**src/rtl/ga_chrom_queue.sv**
```systemverilog
// ga_chrom_queue
// Chromosome FIFO fed by the mutation stage's push interface and drained by
// the fitness/selection consumer.
//
// Handshakes:
//   push side : queue_push is a strobe with no backpressure. A push is taken
//               when the queue is not full, or when it is full and a pop
//               happens in the same cycle. Any other push is dropped and
//               overflow_err latches high until reset.
//   pop side  : chrom_valid/chrom present the head entry. The consumer pops
//               by raising chrom_ack while chrom_valid=1. chrom_ack while
//               chrom_valid=0 is ignored. The head is held stable until it
//               is acked.
//
// Ports:
//   clk, rstn          clock (rising edge), async active-low reset
//   sw_rst             synchronous reset, same effect as rstn
//   cnfg_pop_size      chromosomes per generation (1..2^POP_MAX_W-1)
//   queue_push         push strobe
//   queue_chromosome   push data
//   queue_full         occupancy == DEPTH
//   queue_cnt          occupancy 0..DEPTH
//   overflow_err       sticky dropped-push flag
//   chrom_valid        head entry available
//   chrom              head entry data (0 while empty)
//   chrom_ack          consumer pop
//   gen_complete       one-cycle pulse after the push that completes a generation
module ga_chrom_queue #(
  parameter int CHROM_MAX_W = 64,
  parameter int DEPTH       = 8,
  parameter int POP_MAX_W   = 8,
  parameter int SIM_DLY     = 1,
  localparam int PTR_W      = $clog2(DEPTH)
) (
  input  logic                   clk,
  input  logic                   rstn,
  input  logic                   sw_rst,
  input  logic [POP_MAX_W-1:0]   cnfg_pop_size,
  input  logic                   queue_push,
  input  logic [CHROM_MAX_W-1:0] queue_chromosome,
  output logic                   queue_full,
  output logic [PTR_W:0]         queue_cnt,
  output logic                   overflow_err,
  output logic                   chrom_valid,
  output logic [CHROM_MAX_W-1:0] chrom,
  input  logic                   chrom_ack,
  output logic                   gen_complete
);

  // SIM_DLY only exists for interface compatibility with delay-annotated
  // models; this synthesizable description applies no assignment delays.
  if (SIM_DLY < 0) begin : g_sim_dly_unused
  end

  logic [CHROM_MAX_W-1:0] r_mem [DEPTH];
  logic [PTR_W-1:0]       r_wr_ptr;
  logic [PTR_W-1:0]       r_rd_ptr;
  logic [PTR_W:0]         r_count;
  logic [POP_MAX_W-1:0]   r_pcnt;
  logic                   r_ovf;
  logic                   r_gen;

  logic w_pop_en;
  logic w_push_acc;
  logic w_full;
  logic w_valid;

  assign w_full     = (r_count == (PTR_W+1)'(DEPTH));
  assign w_valid    = (r_count != '0);
  assign w_pop_en   = chrom_ack & w_valid;
  // A full queue still accepts a push when the head leaves in the same cycle.
  assign w_push_acc = queue_push & (~w_full | w_pop_en);

  always_ff @(posedge clk or negedge rstn) begin
    if (!rstn) begin
      r_wr_ptr <= '0;
      r_rd_ptr <= '0;
      r_count  <= '0;
      r_pcnt   <= '0;
      r_ovf    <= 1'b0;
      r_gen    <= 1'b0;
    end else if (sw_rst) begin
      // Any push or pop presented alongside sw_rst is discarded.
      r_wr_ptr <= '0;
      r_rd_ptr <= '0;
      r_count  <= '0;
      r_pcnt   <= '0;
      r_ovf    <= 1'b0;
      r_gen    <= 1'b0;
    end else begin
      // Pointer width equals log2(DEPTH), so the increment wraps naturally.
      if (w_push_acc) r_wr_ptr <= r_wr_ptr + 1'b1;
      if (w_pop_en)   r_rd_ptr <= r_rd_ptr + 1'b1;
      r_count <= r_count + (PTR_W+1)'(w_push_acc) - (PTR_W+1)'(w_pop_en);

      if (queue_push && !w_push_acc) r_ovf <= 1'b1;

      r_gen <= 1'b0;
      if (w_push_acc) begin
        if (r_pcnt == cnfg_pop_size - POP_MAX_W'(1)) begin
          r_gen  <= 1'b1;
          r_pcnt <= '0;
        end else begin
          r_pcnt <= r_pcnt + 1'b1;
        end
      end
    end
  end

  // Storage is not reset; chrom is masked to 0 while the queue is empty.
  always_ff @(posedge clk) begin
    if (w_push_acc && !sw_rst) r_mem[r_wr_ptr] <= queue_chromosome;
  end

  assign queue_full   = w_full;
  assign queue_cnt    = r_count;
  assign overflow_err = r_ovf;
  assign chrom_valid  = w_valid;
  assign chrom        = w_valid ? r_mem[r_rd_ptr] : '0;
  assign gen_complete = r_gen;

endmodule

```
**config.mk**
```make
export PLATFORM = asap7
export DESIGN_NAME = ga_chrom_queue
export DESIGN_NICKNAME = d
export VERILOG_FILES = /design/src/rtl/ga_chrom_queue.sv
export SDC_FILE = /design/constraint.sdc
export NUM_CORES = 1
export LEC_CHECK = 0
export BUFFER_PORTS_ARGS = -buffer_cell BUFx2_ASAP7_75t_R
export CORE_MARGIN = 2
export CORE_UTILIZATION = 50
export CORNER = TC
export CTS_CLUSTER_DIAMETER = 20
export DETAILED_ROUTE_END_ITERATION = 16
export PLACE_DENSITY_LB_ADDON = 0.1
export SYNTH_ARGS = -nofsm -noshare
export SYNTH_HDL_FRONTEND = slang
export SYNTH_SLANG_ARGS = --single-unit
```
**constraint.sdc**
```tcl
# times in ps, capacitances in fF
create_clock -name clk -period 490 [get_ports clk]
set_clock_uncertainty 10 [all_clocks]
set_input_delay 49 -clock clk [delete_from_list [all_inputs] [get_ports clk]]
set_output_delay 49 -clock clk [all_outputs]
set_load 1 [all_outputs]
```
* Word-level counts from Yosys, hierarchy flattened
Memories as Yosys holds them, arrays and structs flattened. Index checks and enable logic that the tools add are counted.
Word-level totals: bits in registers 20, RAM bits 512, bits of input ports 77, output and inout bits 72, logic and storage cells 43, memories 1
Operators by class: add/sub/neg operators 6, equality and inequality tests 2, multiplexer cells 16, bitwise logic cells 4, reductions and logical operators 8
Memory list:
- r_mem | depth 8, bits a word 64, read ports 1, clocked after Yosys merged registers in 0, wr ports 1, RTL line 55 | logic [CHROM_MAX_W-1:0] r_mem [DEPTH];
Operator list (count):
- $mux 64 | 1
- $mux 8 | 3
- $mux 3 | 4
- $add 8x1->8 const B | 1
- $eq 8x8->1 | 1
- $sub 8x1->8 const B | 1
- $mux 1 | 7
- $add 3x1->3 const B | 2
- $reduce_bool 2->1 | 3
- $add 4x1->4 | 1
- $eq 4x4->1 const B | 1
- $mux 4 | 1
- $reduce_bool 4->1 | 1
- $sub 4x1->4 | 1
- $and 1x1->1 | 2
- $logic_and 1x1->1 | 2
- $logic_not 1->1 | 2
- $not 1->1 | 1
- $or 1x1->1 | 1

* Depth between registers and ports, before layout
Gate-level depths: netlist (run 1).
depth after elaboration 8, gate-level depth with buffers 9

* Least setup slack after synthesis (run 1)
No wires, ideal clock.
path kind reg2reg, from register r_count[1] (netlist: queue_cnt[1]), to register r_count[2] (netlist: queue_cnt[2]), library setup time 18.8 ps, data arrival time 330.7 ps, slack 130.6 ps, cell stages (with the launch flop) 9, buffers on the path 0, cell sequence DFFASRHQNx1 AND4x1 XNOR2x2 AO22x1 AND2x2 FAx1 XNOR2x2 XNOR2x2 AND2x2
On the way: cells in the longest elaborated chain, start to end 7, elaborated cells on any way between the ends 9
Ends and longest elaborated chain:
- start: declaration | RTL line 58 | logic [PTR_W:0] r_count;
- start signal: assignment | RTL line 94 | r_count <= r_count + (PTR_W+1)'(w_push_acc) - (PTR_W+1)'(w_pop_en);
- $reduce_bool 4->1 or $eq 4x4->1 (tied branches) | RTL line 69, 68
- $and 1x1->1 or $not 1->1 (tied branches) | RTL line 70, 72
- $or 1x1->1 | RTL line 72 | assign w_push_acc = queue_push & (~w_full | w_pop_en);
- $and 1x1->1 | RTL line 72
- $add 4x1->4 | RTL line 94
- $sub 4x1->4 (*) | RTL line 94
- $mux 4 (*) | RTL line 82 | end else if (sw_rst) begin
Every way passes the cells marked *; elsewhere a longest branch is shown, timed or not. A chain may end at the register's enable or synchronous reset.

* Final worst setup path (run 1)
from register r_rd_ptr[0], to output chrom[28]
On the way: cells in the longest elaborated chain, start to end 2
Ends and longest elaborated chain:
- start: declaration | RTL line 57 | logic [PTR_W-1:0] r_rd_ptr;
- start signal: assignment | RTL line 93 | if (w_pop_en) r_rd_ptr <= r_rd_ptr + 1'b1;
- $mem_v2 8x64
- $mux 64 | RTL line 119 | assign chrom = w_valid ? r_mem[r_rd_ptr] : '0;
- end: declaration | RTL line 45 | output logic [CHROM_MAX_W-1:0] chrom,
Every way passes these cells.

==> results of run 1 <==
-- what timing repair did --
| item | 4_1_cts | 5_1_grt |
|---|---|---|
| setup endpoints to repair | 25 | 53 |
| pin swaps | 0 | 12 |
| resized for setup | 5 | 17 |
| endpoints found under the hold margin | 546 | 11 |
| setup buffers | 0 | 2 |
| hold buffers | 231 | 6 |
| gates cloned | 0 | 0 |
-- kinds of logic (layout without fill, tap and decap cells) --
family / after synthesis / in the layout / synth area share [%]
buffers and inverters: 509 / 765 / 10.2
adder cells (fa/ha/maj): 1 / 1 / 0.0550
AND/OR/NAND/NOR: 1030 / 1030 / 24.5
other: 1 / 20 / 0.0118
AO/OA/AOI/OAI: 803 / 803 / 21.9
flip-flops: 532 / 532 / 42.3
XOR/XNOR: 24 / 24 / 1.04
-- worst reg2reg max path, stage delays in order, from the launching register on --
cell,delay (ps)
DFFASRHQNx1_ASAP7_75t_R,79
NAND2x1_ASAP7_75t_R,31
OR4x2_ASAP7_75t_R,46
AND5x1_ASAP7_75t_R,93
BUFx6f_ASAP7_75t_R,53
NOR2x1_ASAP7_75t_R,43
AO21x1_ASAP7_75t_R,25
BUFx2_ASAP7_75t_R,19
-- Yosys cell counts (3+ instances only) --
cell,count
AND4x2_ASAP7_75t_R,5
AND3x1_ASAP7_75t_R,75
DFFHQNx1_ASAP7_75t_R,512
NOR2x1_ASAP7_75t_R,518
AO21x2_ASAP7_75t_R,204
OA211x2_ASAP7_75t_R,263
BUFx6f_ASAP7_75t_R,14
BUFx3_ASAP7_75t_R,42
AND4x1_ASAP7_75t_R,7
XOR2x2_ASAP7_75t_R,8
OR4x1_ASAP7_75t_R,6
AND2x2_ASAP7_75t_R,10
BUFx4f_ASAP7_75t_R,16
BUFx2_ASAP7_75t_R,123
OAI21x1_ASAP7_75t_R,5
XNOR2x2_ASAP7_75t_R,15
OA21x2_ASAP7_75t_R,4
INVx1_ASAP7_75t_R,277
AO21x1_ASAP7_75t_R,322
AND5x1_ASAP7_75t_R,4
OR2x2_ASAP7_75t_R,3
DFFASRHQNx1_ASAP7_75t_R,20
NAND2x1_ASAP7_75t_R,260
OR5x1_ASAP7_75t_R,4
BUFx12f_ASAP7_75t_R,35
OR3x1_ASAP7_75t_R,134
-- through the flow --
stage | util, % | cells | TNS [ps] | cell area [um^2] | hold WS [ps]
5_1_grt | 54.7 | 3426 | -57.2 | 401 | 0.0198
3_3_place_gp | 50.5 | 3134 | 0 | 370 | 55.2
6_report | 54.7 | 3426 | -0.586 | 401 | 4.23
2_1_floorplan | - | 2919 | 0 | 372 | 17.8
4_1_cts | 54.5 | 3418 | 0 | 400 | 0.0560
3_5_place_dp | 50.5 | 3134 | 0 | 370 | 55.1
-- flip-flops by register name (all words and copies together) (netlist names) --
register and count:
r_mem 512, r_pcnt 8, queue_cnt 4, r_rd_ptr 3, r_wr_ptr 3, gen_complete 1, overflow_err 1
-- final cells by class --
class	instances	share of cell area, %
inverters	279	3.07
tie cells	20	0.218
repair buffers	433	8.63
well taps	251	1.82
clock inverters	8	0.240
clock buffers	45	2.89
multi-input cells	1858	44.0
flip-flops and latches	532	39.1
-- layer usage --
layer  vias up  part of all wire, %
M1       10037                    -
M2       13682                   42
M3        1054                   48
M4         133                  7.3
M5           2                  2.3
M6           0                    0
M7           -                    0
-- worst min path at each step --
| stage | start | to |
|---|---|---|
| 2_1_floorplan | rstn | gen_complete |
| 3_3_place_gp | rstn | queue_cnt[1] |
| 3_5_place_dp | rstn | queue_cnt[2] |
| 4_1_cts | queue_chromosome[26] | r_mem[5][26] |
| 5_1_grt | queue_chromosome[60] | r_mem[5][60] |
| 6_report | queue_chromosome[52] | r_mem[4][52] |
-- power by group --
part | internal, mW | total (mW) | switching, mW | leakage, nW
logic | 0.837 | 1.51 | 0.673 | 216
clock network | 0.499 | 0.956 | 0.457 | 18.7
registers | 1.68 | 1.88 | 0.197 | 117
-- cell usage in the layout, fill, tap and decap left out, drive strengths merged --
cell type,netlist,layout
AND2,10,10
AND3,75,75
AND4,12,12
AND5,4,4
AO21,526,526
AO22,1,1
AO32,1,1
AOI21,2,2
BUF,230,478
CKINVDC,0,1
DFFASRHQN,20,20
DFFHQN,512,512
FA,1,1
INV,279,286
NAND2,260,260
NAND3,1,1
NOR2,518,518
NOR3,2,2
OA21,4,4
OA211,263,263
OAI21,5,5
OAI22,1,1
OR2,3,3
OR3,134,134
OR4,7,7
OR5,4,4
TIEHI,1,20
XNOR2,16,16
XOR2,8,8
==> run summary, run 1 <==
The initial utilization of the core area, before any placement, comes to 50.6%. The tools report the endpoint of the most critical register-to-register path as r_mem[5][28]. The count of standard-cell rows was 100; the total standard cell area after synthesis was 371 um^2. Worst IR drop on VDD: 5610 uV. Summing over every cut layer, the via total after detailed routing is 24908. The maximum number of buffers from clock root to sink was 3. The number of buffers created by CTS is 30, and the number of warnings printed during yosys synthesis is 1. The worst path needs 491 ps of the cycle, external delays included.

The worst setup path is captured at an output pin. For the worst setup path, the data required time is 431 ps. The first global-routing pass estimated 11900 um of wire. In the routed design, unresolved DRC markers number 0.

The pre-CTS worst setup slack was 94.6 ps. The transition at the pin with the smallest max-transition slack is 201 ps, and the clock latency on the worst-skew pair is 103 ps. Traced cell by cell, the critical path runs through BUFx3 > BUFx12f > NAND2x1 > OA211x2 > OR3x1 > AND3x1 > BUFx2. The clock edge transition at the registers on the reported setup and hold paths was 17 ps. The HPWL after detailed placement was 4420 um; the fraction of final layout cells sized beyond drive strength 1 was 31.8%. The number of register bits inferred by synthesis is 532. During I/O placement, the number of pins put on the boundary was 149. In the finished design, the share of the clock period the worst path needs comes to 100%. The total power of the final layout is 4.34 mW, and the area of the core region is 733 um^2.

The tools report the total M3 wirelength after detailed routing as 3650 um. The die height is 31.2 um, and the post-route M2 wirelength is 3240 um. Setup repair after global routing could not meet its margin everywhere. Counting the fill cells in the layout gives 3899. In the global route stage, M3 resource usage came out at 18.6%.

The cell taking the most area after synthesis was DFFHQNx1_ASAP7_75t_R. Number of global-route vias before repair: 22908. The library cell contributing the largest single delay on the critical path is DFFASRHQNx1_ASAP7_75t_R.

The worst setup path is launched from a flop. The run gives 1 as the total of endpoints with negative setup slack in the final report. The number of buffers and inverters on the critical path is 3. Overall die width: 31.2 um.

The global-route layer with the greatest usage is M2. The power density of the placed cells is 10800 nW/um^2, and the top fanout value on the critical path is 80. For this design, the sink count on the clock tree is 532.

For this design the static power due to leakage is 351 nW. Wires add up to 7620 um. In this run the tool buffered the top-level ports with 148 buffer cells. The worst flop-to-flop path startpoint was queue_cnt[0].

Instance count of the mapped netlist: 2900. The area growth from synthesis to layout is 8.08%. The length of routed M4 wiring came out at 557 um. The area of the die is 976 um^2.

In this run the clock root is driven by a BUFx8_ASAP7_75t_R. The tools report the net total in the final layout as 3232. For this run, the slowest stage of the critical path takes 71 ps. The flow ran to the end, but the final reports show violations.

Derived from the worst setup path, the maximum achievable clock frequency is 2040 MHz. The final reports fail on negative setup slack. The share of flip-flops with an asynchronous set or reset came out at 3.76%. The kind of cell with the highest combined delay along the critical path is simple AND/OR/NAND/NOR gates. The average instance in the mapped netlist occupies 0.128 um^2. The tools report the weighted congestion reported at the end of routability-driven placement as 0.528.

The post-detailed-route count of antenna-violating nets was 0; the overall routing resource usage was 9.09%. TritonCTS built the clock tree. Footprint of the flip-flops and latches: 157 um^2.

The setup check on the worst reg-to-reg path leaves a slack of 80 ps. The worst hold path was traced through 4 stages. The setup slack after layout was -0.586 ps.

Across the run, the number of max-cap violations was 0. For this run, global-route usage on M2 was measured as 22.5%. Of the post-synthesis cell area, the dominant cell type holds 40.2%. Maximum level of the CTS H-tree: 1.

The most used flip-flop cell after synthesis is DFFHQNx1_ASAP7_75t_R. The path length in cells of the critical path is 7. The run gives 0 as the residual overflow from global routing. Critical path start-end classification: reg2out. The fraction of the yosys area taken by sequential cells is 42.3%. In the global route stage, M4 resource usage came out at 1.56%. In this run the tightest slew margin relative to its limit is 37.2%. For the final hold violation count, the log shows 0. By area the synthesized netlist is led by DFFHQNx1_ASAP7_75t_R (40%), NOR2x1_ASAP7_75t_R (12%), OA211x2_ASAP7_75t_R (8.3%).

Entering global routing, the biggest net connects 137 pins. The most critical setup path has its endpoint at chrom[28]. The number of antenna diodes in the final layout is 0.

The tools report the initial DRC count as 578. Counting distinct cell types in the post-synthesis netlist gives 38. For the worst setup path, the data arrival time is 432 ps. The type of the tightest min-delay check is in2reg.

The routed wire length per instance works out to 2.22 um. After detailed routing, the number of vias per cell comes to 7.27. The launching element of the worst setup path was r_rd_ptr[0]. The logic depth of the worst register-to-register path was 7; the number of detailed-routing iterations run before antenna repair was 4.

The multi-input combinational cells in the finished layout cover a total of 177 um^2. Number of slew-limit violations in the final report: 0.
Power figures use the tool's default switching activity.
==> run 2: changes to the inputs <==
--- a/config.mk
+++ b/config.mk
@@ -5,6 +5,7 @@
 export SDC_FILE = /design/constraint.sdc
 export NUM_CORES = 1
 export LEC_CHECK = 0
+export ABC_AREA = 1
 export BUFFER_PORTS_ARGS = -buffer_cell BUFx2_ASAP7_75t_R
 export CORE_MARGIN = 2
 export CORE_UTILIZATION = 50
@@ -12,6 +13,7 @@
 export CTS_CLUSTER_DIAMETER = 20
 export DETAILED_ROUTE_END_ITERATION = 16
 export PLACE_DENSITY_LB_ADDON = 0.1
+export REMOVE_ABC_BUFFERS = 1
 export SYNTH_ARGS = -nofsm -noshare
 export SYNTH_HDL_FRONTEND = slang
 export SYNTH_SLANG_ARGS = --single-unit
==> run summary, run 2 <==
The flow ran to the end, and the final reports show no timing, DRC or antenna violations. The tools report the instance count of the mapped netlist as 2980 (+2.8%). The tools report the category of the worst setup path capture point as an output pin.

The average cell area after synthesis was 0.127 um^2 (-0.88%); the overall die width was 31.5 um (+0.80%). The period utilization was 98.0% (-2.1 points); the transition at the pin with the smallest max-transition slack was 225 ps (+24.3 ps). The share of flip-flops with an asynchronous set or reset is 3.76% (unchanged). The tools report the total of endpoints with negative setup slack in the final report as 0 (-1). Number of warnings printed during yosys synthesis: 1 (unchanged). The die height came out at 31.5 um (+0.80%). The setup total negative slack is 0 ps (+0.586 ps), and the number of top-level pins is 149 (unchanged). The routed wire length per instance is 2.65 um (+19%). The library cell used most frequently in the layout, excluding fill and tap cells, is AO21x1_ASAP7_75t_R. By count the netlist is led by AO21x1_ASAP7_75t_R (770), DFFHQNx1_ASAP7_75t_R (512), OR3x1_ASAP7_75t_R (361). The number of buffers created by CTS was 29 (-3.3%). The global-route wire length before repair was 14000 um (+18%). The clock latency on the worst-skew pair came out at 102 ps (about the same). Routed via count divided by cell count: 7.88 (+8.4%). The area growth from synthesis to layout was 9.28%; the maximum number of buffers from clock root to sink was 3 (unchanged). Walking the worst path, the cells encountered are BUFx6f > BUFx10 > OR3x1 > AND3x1 > AOI221x1 > BUFx2. For the fraction of the yosys area taken by sequential cells, the log shows 41.5% (-0.77 points).

The logs give 0 (unchanged) for the residual overflow from global routing and 3501 (+2.2%) for the number of non-filler instances in the completed layout. The maximum level of the CTS H-tree came out at 1 (unchanged). The final hold violation count came out at 0 (unchanged).

The count of standard-cell rows came out at 101 (+1.0%). By area the synthesized netlist is led by DFFHQNx1_ASAP7_75t_R (39%), AO21x1_ASAP7_75t_R (18%), OR3x1_ASAP7_75t_R (8.4%). The initial DRC count came out at 608 (+5.2%). The critical path in this run is classified as reg2out. The number of cells traversed by the worst hold path is 5 (+1). The pre-CTS worst setup slack was 65.9 ps (-28.7 ps).

In the post-synthesis netlist, the cell with the most instances is AO21x1_ASAP7_75t_R. The run gives 29.6% (-7.6 points) as the relative slew slack. Largest net degree at the start of global routing: 173 (+26%).

The total number of clock tree sinks came out at 532 (unchanged). The maximum clock rate is 2080 MHz (+2.2%), and the post-synthesis share of cell area spent on and, or, nand and nor gates is 23.2% (-1.3 points). The number of detailed-routing iterations run before antenna repair is 4 (unchanged). The top cell types in the final layout, fill and taps aside, are AO21x1_ASAP7_75t_R (770), DFFHQNx1_ASAP7_75t_R (512), BUFx2_ASAP7_75t_R (408). The compound-gate portion of the synthesized area works out to 26.6% (+4.7 points).

Among all stages on the critical path, the largest delay is contributed by DFFASRHQNx1_ASAP7_75t_R. By area, the combinational part of the netlist is dominated by compound AO/OA/AOI/OAI gates. The setup slack after layout was 9.94 ps (+10.5 ps); the clock edge transition at the registers on the reported setup and hold paths was 21 ps (+4 ps).

The post-synthesis xor/xnor area fraction works out to 0.424% (-0.62 points). The antenna diode instance count is 0 (unchanged), and the area of the die is 992 um^2 (+1.6%). The worst path arrival time is 421 ps (-11 ps), and the static leakage is 365 nW (+3.9%).

The tools report the number of distinct standard cells referenced by the synthesized netlist as 32 (-16%). For the worst IR drop on VDD, the log shows 6490 uV (+16%). The effective utilization at floorplan is 50.5% (-0.075 points). The largest stage delay on the critical path is 62 ps (-9 ps), and the number of violations of the max-capacitance limit is 0 (unchanged). The fraction of final layout cells sized beyond drive strength 1 is 19.7% (-12 points).

The tree is rooted in a BUFx8_ASAP7_75t_R. The post-detailed-route count of antenna-violating nets came out at 0 (unchanged). TritonCTS built the clock tree. The total M3 wirelength after detailed routing was 4650 um (+27%); the top fanout value on the critical path was 114 (+43%). The power density of the placed cells is 11500 nW/um^2 (+6.1%), and the quantity of I/O buffers inserted on ports is 148 (unchanged). The largest total area in the synthesized netlist belongs to DFFHQNx1_ASAP7_75t_R.

The area of the core region was 748 um^2 (+2.0%); the post-route M2 wirelength was 3630 um (+12%). The worst setup path is launched from a flop. Setup repair after global routing left no endpoint under its margin.

The logs give 27592 (+11%) for the count of vias placed by the detailed router and 0.543 (+2.8%) for the weighted congestion reported at the end of routability-driven placement. The top-area cell type share of the netlist area came out at 39.5% (-0.73 points). The minimum clock period works out to 480 ps (-10.5 ps). The run gives 10.8% (+1.7 points) as the overall routing resource usage. The critical path data required time was 431 ps (about the same).

The number of global-route vias before repair is 24977 (+9.0%), and the logic depth of the worst register-to-register path is 11 (+4). The tightest min-delay check is of the in2reg type. The number of instances in the placed design was 3187 (+1.7%).

The DRC violations left is 0 (unchanged). Ranked by flip-flop count, first place goes to r_mem. For the net total in the final layout, the log shows 3304 (+2.2%). Among all flip-flop cells after synthesis, the most frequent one is DFFHQNx1_ASAP7_75t_R.

The utilization of the core after routing was 55.2% (+0.53 points); the synthesized-area fraction occupied by adder cells was 0.0540% (-0.0010 points). The number of slew-limit violations in the final report was 0 (unchanged). The sum of routed wire length over all layers was 9290 um (+22%); the number of register bits inferred by synthesis was 532 (unchanged). The logs give 844 um (+52%) for the length of routed M4 wiring and 378 um^2 (+1.9%) for the total standard cell area after synthesis.

For the HPWL after detailed placement, the log shows 5030 um (+14%). The number of flip-flops under the largest register name is 512 (unchanged).
## run 2: cell types whose count changed after synthesis, moves of 71 or more
cell and delta:
AO21x1_ASAP7_75t_R +448, AO21x2_ASAP7_75t_R -204, AOI221x1_ASAP7_75t_R +98, INVx1_ASAP7_75t_R -92
NOR2x1_ASAP7_75t_R -234, OA211x2_ASAP7_75t_R -253, OA21x2_ASAP7_75t_R +71, OR3x1_ASAP7_75t_R +227
## run 2: timing repair
action,in CTS,in global routing
hold endpoints to repair,551,0
gates cloned,0,0
setup buffers,0,4
gates resized for setup,1,6
hold buffers,257,0
endpoints found under the setup margin,13,40
## run 2: worst max-delay path, delay by kind of cell, from the launching register on
family	cells	cell delay, ps
AOI/OAI and AO/OA	1	23
and+or+nand+nor	2	79
DFF	1	62
buffers and inverters	3	90
## run 2: path summary, 6_finish.rpt
path,from,end,slack [ps]
min,queue_chromosome[50],r_mem[2][50],3
min reg2reg,r_mem[4][18],r_mem[4][18],51
max reg2reg,queue_cnt[2],r_mem[7][61],52
max in group asynchronous,rstn,r_pcnt[3],428
max,r_rd_ptr[0],chrom[38],10
min in group asynchronous,rstn,queue_cnt[0],11
## run 2: power breakdown
part           switching, mW  internal, mW  leakage (nW)
registers              0.218          1.90           116
logic                  0.847         0.839           232
clock network          0.463         0.476          17.9
total                   1.53          3.22           365
## run 2: cells by family after synthesis
group,Yosys count
buf+inv,456
xor+xnor,10
other cells,1
fa+ha+maj,1
simple gates,993
compound gates,987
flops,532
## run 2: metrics by stage
stage	hold slack [ps]	power, mW	cell area [um^2]
after CTS	1.18	4.75	413
after global routing	0.0736	4.90	413
after floorplan	17.8	3.45	356
after detailed placement	51.4	3.78	382
after global placement	51.1	3.77	382
final	3.06	4.75	413
## run 2: cell type report
type | instances | area (um^2)
clock buffers | 42 | 11.0
clock inverters | 11 | 0.889
tie cells | 20 | 0.875
well taps | 253 | 7.38
inverters | 188 | 8.51
fillers | 3900 | 335
repair buffers | 464 | 37.6
multi-input cells | 1991 | 190
flip-flops and latches | 532 | 157
## run 2: layer usage
metal	vias up	global-route usage, %	share of wire, %
M1	10594	-	-
M2	15313	26.0	39
M3	1530	23.1	50
M4	155	1.51	9.1
M5	0	1.43	1.8
M6	0	0	0
M7	-	0	0
==> run 3: changes to the inputs <==
--- a/config.mk
+++ b/config.mk
@@ -7,7 +7,8 @@
 export LEC_CHECK = 0
 export ABC_AREA = 1
 export BUFFER_PORTS_ARGS = -buffer_cell BUFx2_ASAP7_75t_R
-export CORE_MARGIN = 2
+export CAP_MARGIN = 10
+export CORE_MARGIN = 1.5
 export CORE_UTILIZATION = 50
 export CORNER = TC
 export CTS_CLUSTER_DIAMETER = 20
==> constraint.sdc (replaced) <==
# times in ps, capacitances in fF
create_clock -name clk -period 490 [get_ports clk]
set_clock_uncertainty 10 [all_clocks]
set_input_delay 73.5 -clock clk [delete_from_list [all_inputs] [get_ports clk]]
set_output_delay 73.5 -clock clk [all_outputs]
set_load 1 [all_outputs]
==> run summary, run 3 (synthesized netlist as in run 2, its figures left out) <==
The run gives 0 ps (unchanged) as the setup total negative slack. For the initial DRC count, the log shows 648 (+6.6%). Leaving out fill and tap cells, the most frequent cells in the layout are AO21x1_ASAP7_75t_R (770), DFFHQNx1_ASAP7_75t_R (512), OR3x1_ASAP7_75t_R (361). The tools report the number of slew-limit violations in the final report as 0 (unchanged).

The number of instances in the placed design is 3179 (-0.25%), and the number of flip-flops under the largest register name is 512 (unchanged). TritonCTS built the clock tree. The quantity of I/O buffers inserted on ports is 148 (unchanged).

The register bank with the most flops is r_mem. The tools report the relative slew slack as 31.8% (+2.2 points). The layout filler cell count was 3941 (+1.1%). The routed wire length per instance is 2.74 um (+3.2%), and the utilization of the core after routing is 54.2% (-1.0 points). Maximum clock rate: 2050 MHz (-1.4%). The final non-filler cell area came out at 406 um^2 (-1.8%). The clock edge transition at the registers on the reported setup and hold paths is 19 ps (-2 ps). The residual overflow from global routing is 0 (unchanged). The tools report the global-route wire length before repair as 13700 um (-1.8%). The run gives 9240 um (-0.57%) as the sum of routed wire length over all layers.

The tools report the setup slack after layout as 2.90 ps (-7.03 ps). Compared with the post-synthesis result, the final layout area differs by 7.31%. The critical path start-end classification is reg2out. Area of the core region: 748 um^2 (unchanged).

The flow ran to the end, and the final reports show no timing, DRC or antenna violations. The kind of cell with the highest combined delay along the critical path is buffers and inverters. Power density of the placed cells: 11800 nW/um^2 (+2.4%). The run gives 930 um^2 (-6.2%) as the area of the die. Final hold violation count: 0 (unchanged). The maximum number of buffers from clock root to sink came out at 3 (unchanged).

Total of endpoints with negative setup slack in the final report: 0 (unchanged). The antenna diode instance count was 0 (unchanged). The count of standard-cell rows was 101 (unchanged).

The HPWL after detailed placement was 5040 um (about the same); the period utilization was 99.4% (+1.4 points). The overall die width came out at 30.5 um (-3.2%). The worst hold path belongs to the class in2reg. The tools report the startpoint kind of the worst setup timing path as a flop. The largest stage delay on the critical path is 59 ps (-2 ps). The tools report the worst IR drop on VDD as 6450 uV (-0.66%).

The instance area at placement came out at 381 um^2 (-0.27%). Weighted congestion reported at the end of routability-driven placement: 0.549 (+1.0%). The tools report the CTS root buffer as BUFx8_ASAP7_75t_R. The clock latency on the worst-skew pair is 106 ps (+4 ps). The transition at the pin with the smallest max-transition slack is 218 ps (-6.97 ps). The slowest stage of the critical path belongs to the cell DFFASRHQNx1_ASAP7_75t_R.

The run gives 24597 (-1.5%) as the number of global-route vias before repair. The tools report the number of top-level pins as 149 (unchanged). The post-detailed-route count of antenna-violating nets is 0 (unchanged). The smallest hold slack is 3.41 ps (+0.350 ps), and the minimum clock period is 487 ps (+7.03 ps). The run gives 31 (+6.9%) as the number of buffers created by CTS. The top fanout value on the critical path was 172 (+51%).

The maximum level of the CTS H-tree was 1 (unchanged); the combined buffer and inverter count along the critical path was 4 (+1). The routed via count divided by cell count is 8.08 (+2.6%), and the number of detailed-routing iterations run before antenna repair is 4 (unchanged). The logs give 4.77 mW (+0.51%) for the total power of the final layout and 0 (unchanged) for the number of violations of the max-capacitance limit.

The pre-CTS worst setup slack is 73.7 ps (+7.77 ps). For the number of non-filler instances in the completed layout, the log shows 3374 (-3.6%). The category of the worst setup path capture point is an output pin. The total number of clock tree sinks is 532 (unchanged), and the effective utilization at floorplan is 50.5% (unchanged). The net total in the final layout was 3174 (-3.9%); the worst path arrival time was 404 ps (-17 ps). The library cell used most frequently in the layout, excluding fill and tap cells, is AO21x1_ASAP7_75t_R. The run gives 176 (+1.7%) as the largest net degree at the start of global routing. Setup repair after global routing could not meet its margin everywhere.

The run gives 27270 (-1.2%) as the count of vias placed by the detailed router. The fraction of final layout cells sized beyond drive strength 1 is 16.5% (-3.2 points). The DRC violations left is 0 (unchanged). The critical path goes through BUFx6f > INVx4 > BUFx16f > OR3x1 > AND3x1 > AOI221x1 > BUFx2. The run gives 357 nW (-2.3%) as the static leakage. The die height came out at 30.5 um (-3.2%). The overall routing resource usage was 11.4% (+0.60 points). For the critical path data required time, the log shows 407 ps (-25 ps).
[run 3: area by class of cell]
class                   count  area (um^2)  share of cell area, %
clock buffers              39         11.1                   2.72
clock inverters            19         2.58                  0.636
inverters                 188         8.59                   2.12
multi-input cells        1991          190                   46.9
flip-flops and latches    532          157                   38.7
well taps                 253         7.38                   1.82
tie cells                  20        0.875                  0.216
repair buffers            331         28.2                   6.95
repair inverters            1       0.0583                 0.0144
[run 3: per-layer routing]
layer / GRT usage [%] / routed length [um] / share of wire, % / vias up
M1: - / - / - / 10337
M2: 27.6 / 3590 / 39 / 15197
M3: 24.4 / 4630 / 50 / 1582
M4: 1.65 / 852 / 9.2 / 154
M5: 1.36 / 172 / 1.9 / 0
M6: 0 / 0 / 0 / 0
M7: 0 / 0 / 0 / -
[run 3: worst min-delay path, delay by kind of cell]
family | cells | cell delay (ps)
compound gates | 1 | 23
buf+inv | 2 | 37
[run 3: final timing paths]
path                                 startpoint      endpoint  slack (ps)  depth (start not counted)
setup / recovery                    r_rd_ptr[0]     chrom[30]           3                          7
hold / removal             queue_chromosome[43]  r_mem[7][43]           3                          3
setup reg to reg                   queue_cnt[2]  r_mem[4][46]          50                         10
hold reg to reg                    r_mem[4][23]  r_mem[4][23]          52                          2
max in group asynchronous                  rstn   r_rd_ptr[1]         415                          4
min in group asynchronous                  rstn  overflow_err          17                          4
[run 3: repair_timing]
item                       CTS  global route
hold buffers               116             5
gates cloned                 1             2
setup endpoints to repair   61            59
pin swaps                    0             3
setup buffers                1            12
hold endpoints to repair   283             9
gates resized for setup     18             8
[run 3: where the power goes]
part	switching, mW	total [mW]	internal, mW	leakage, nW
registers	0.219	2.12	1.90	116
clock network	0.497	0.999	0.502	19.8
logic	0.837	1.65	0.813	221
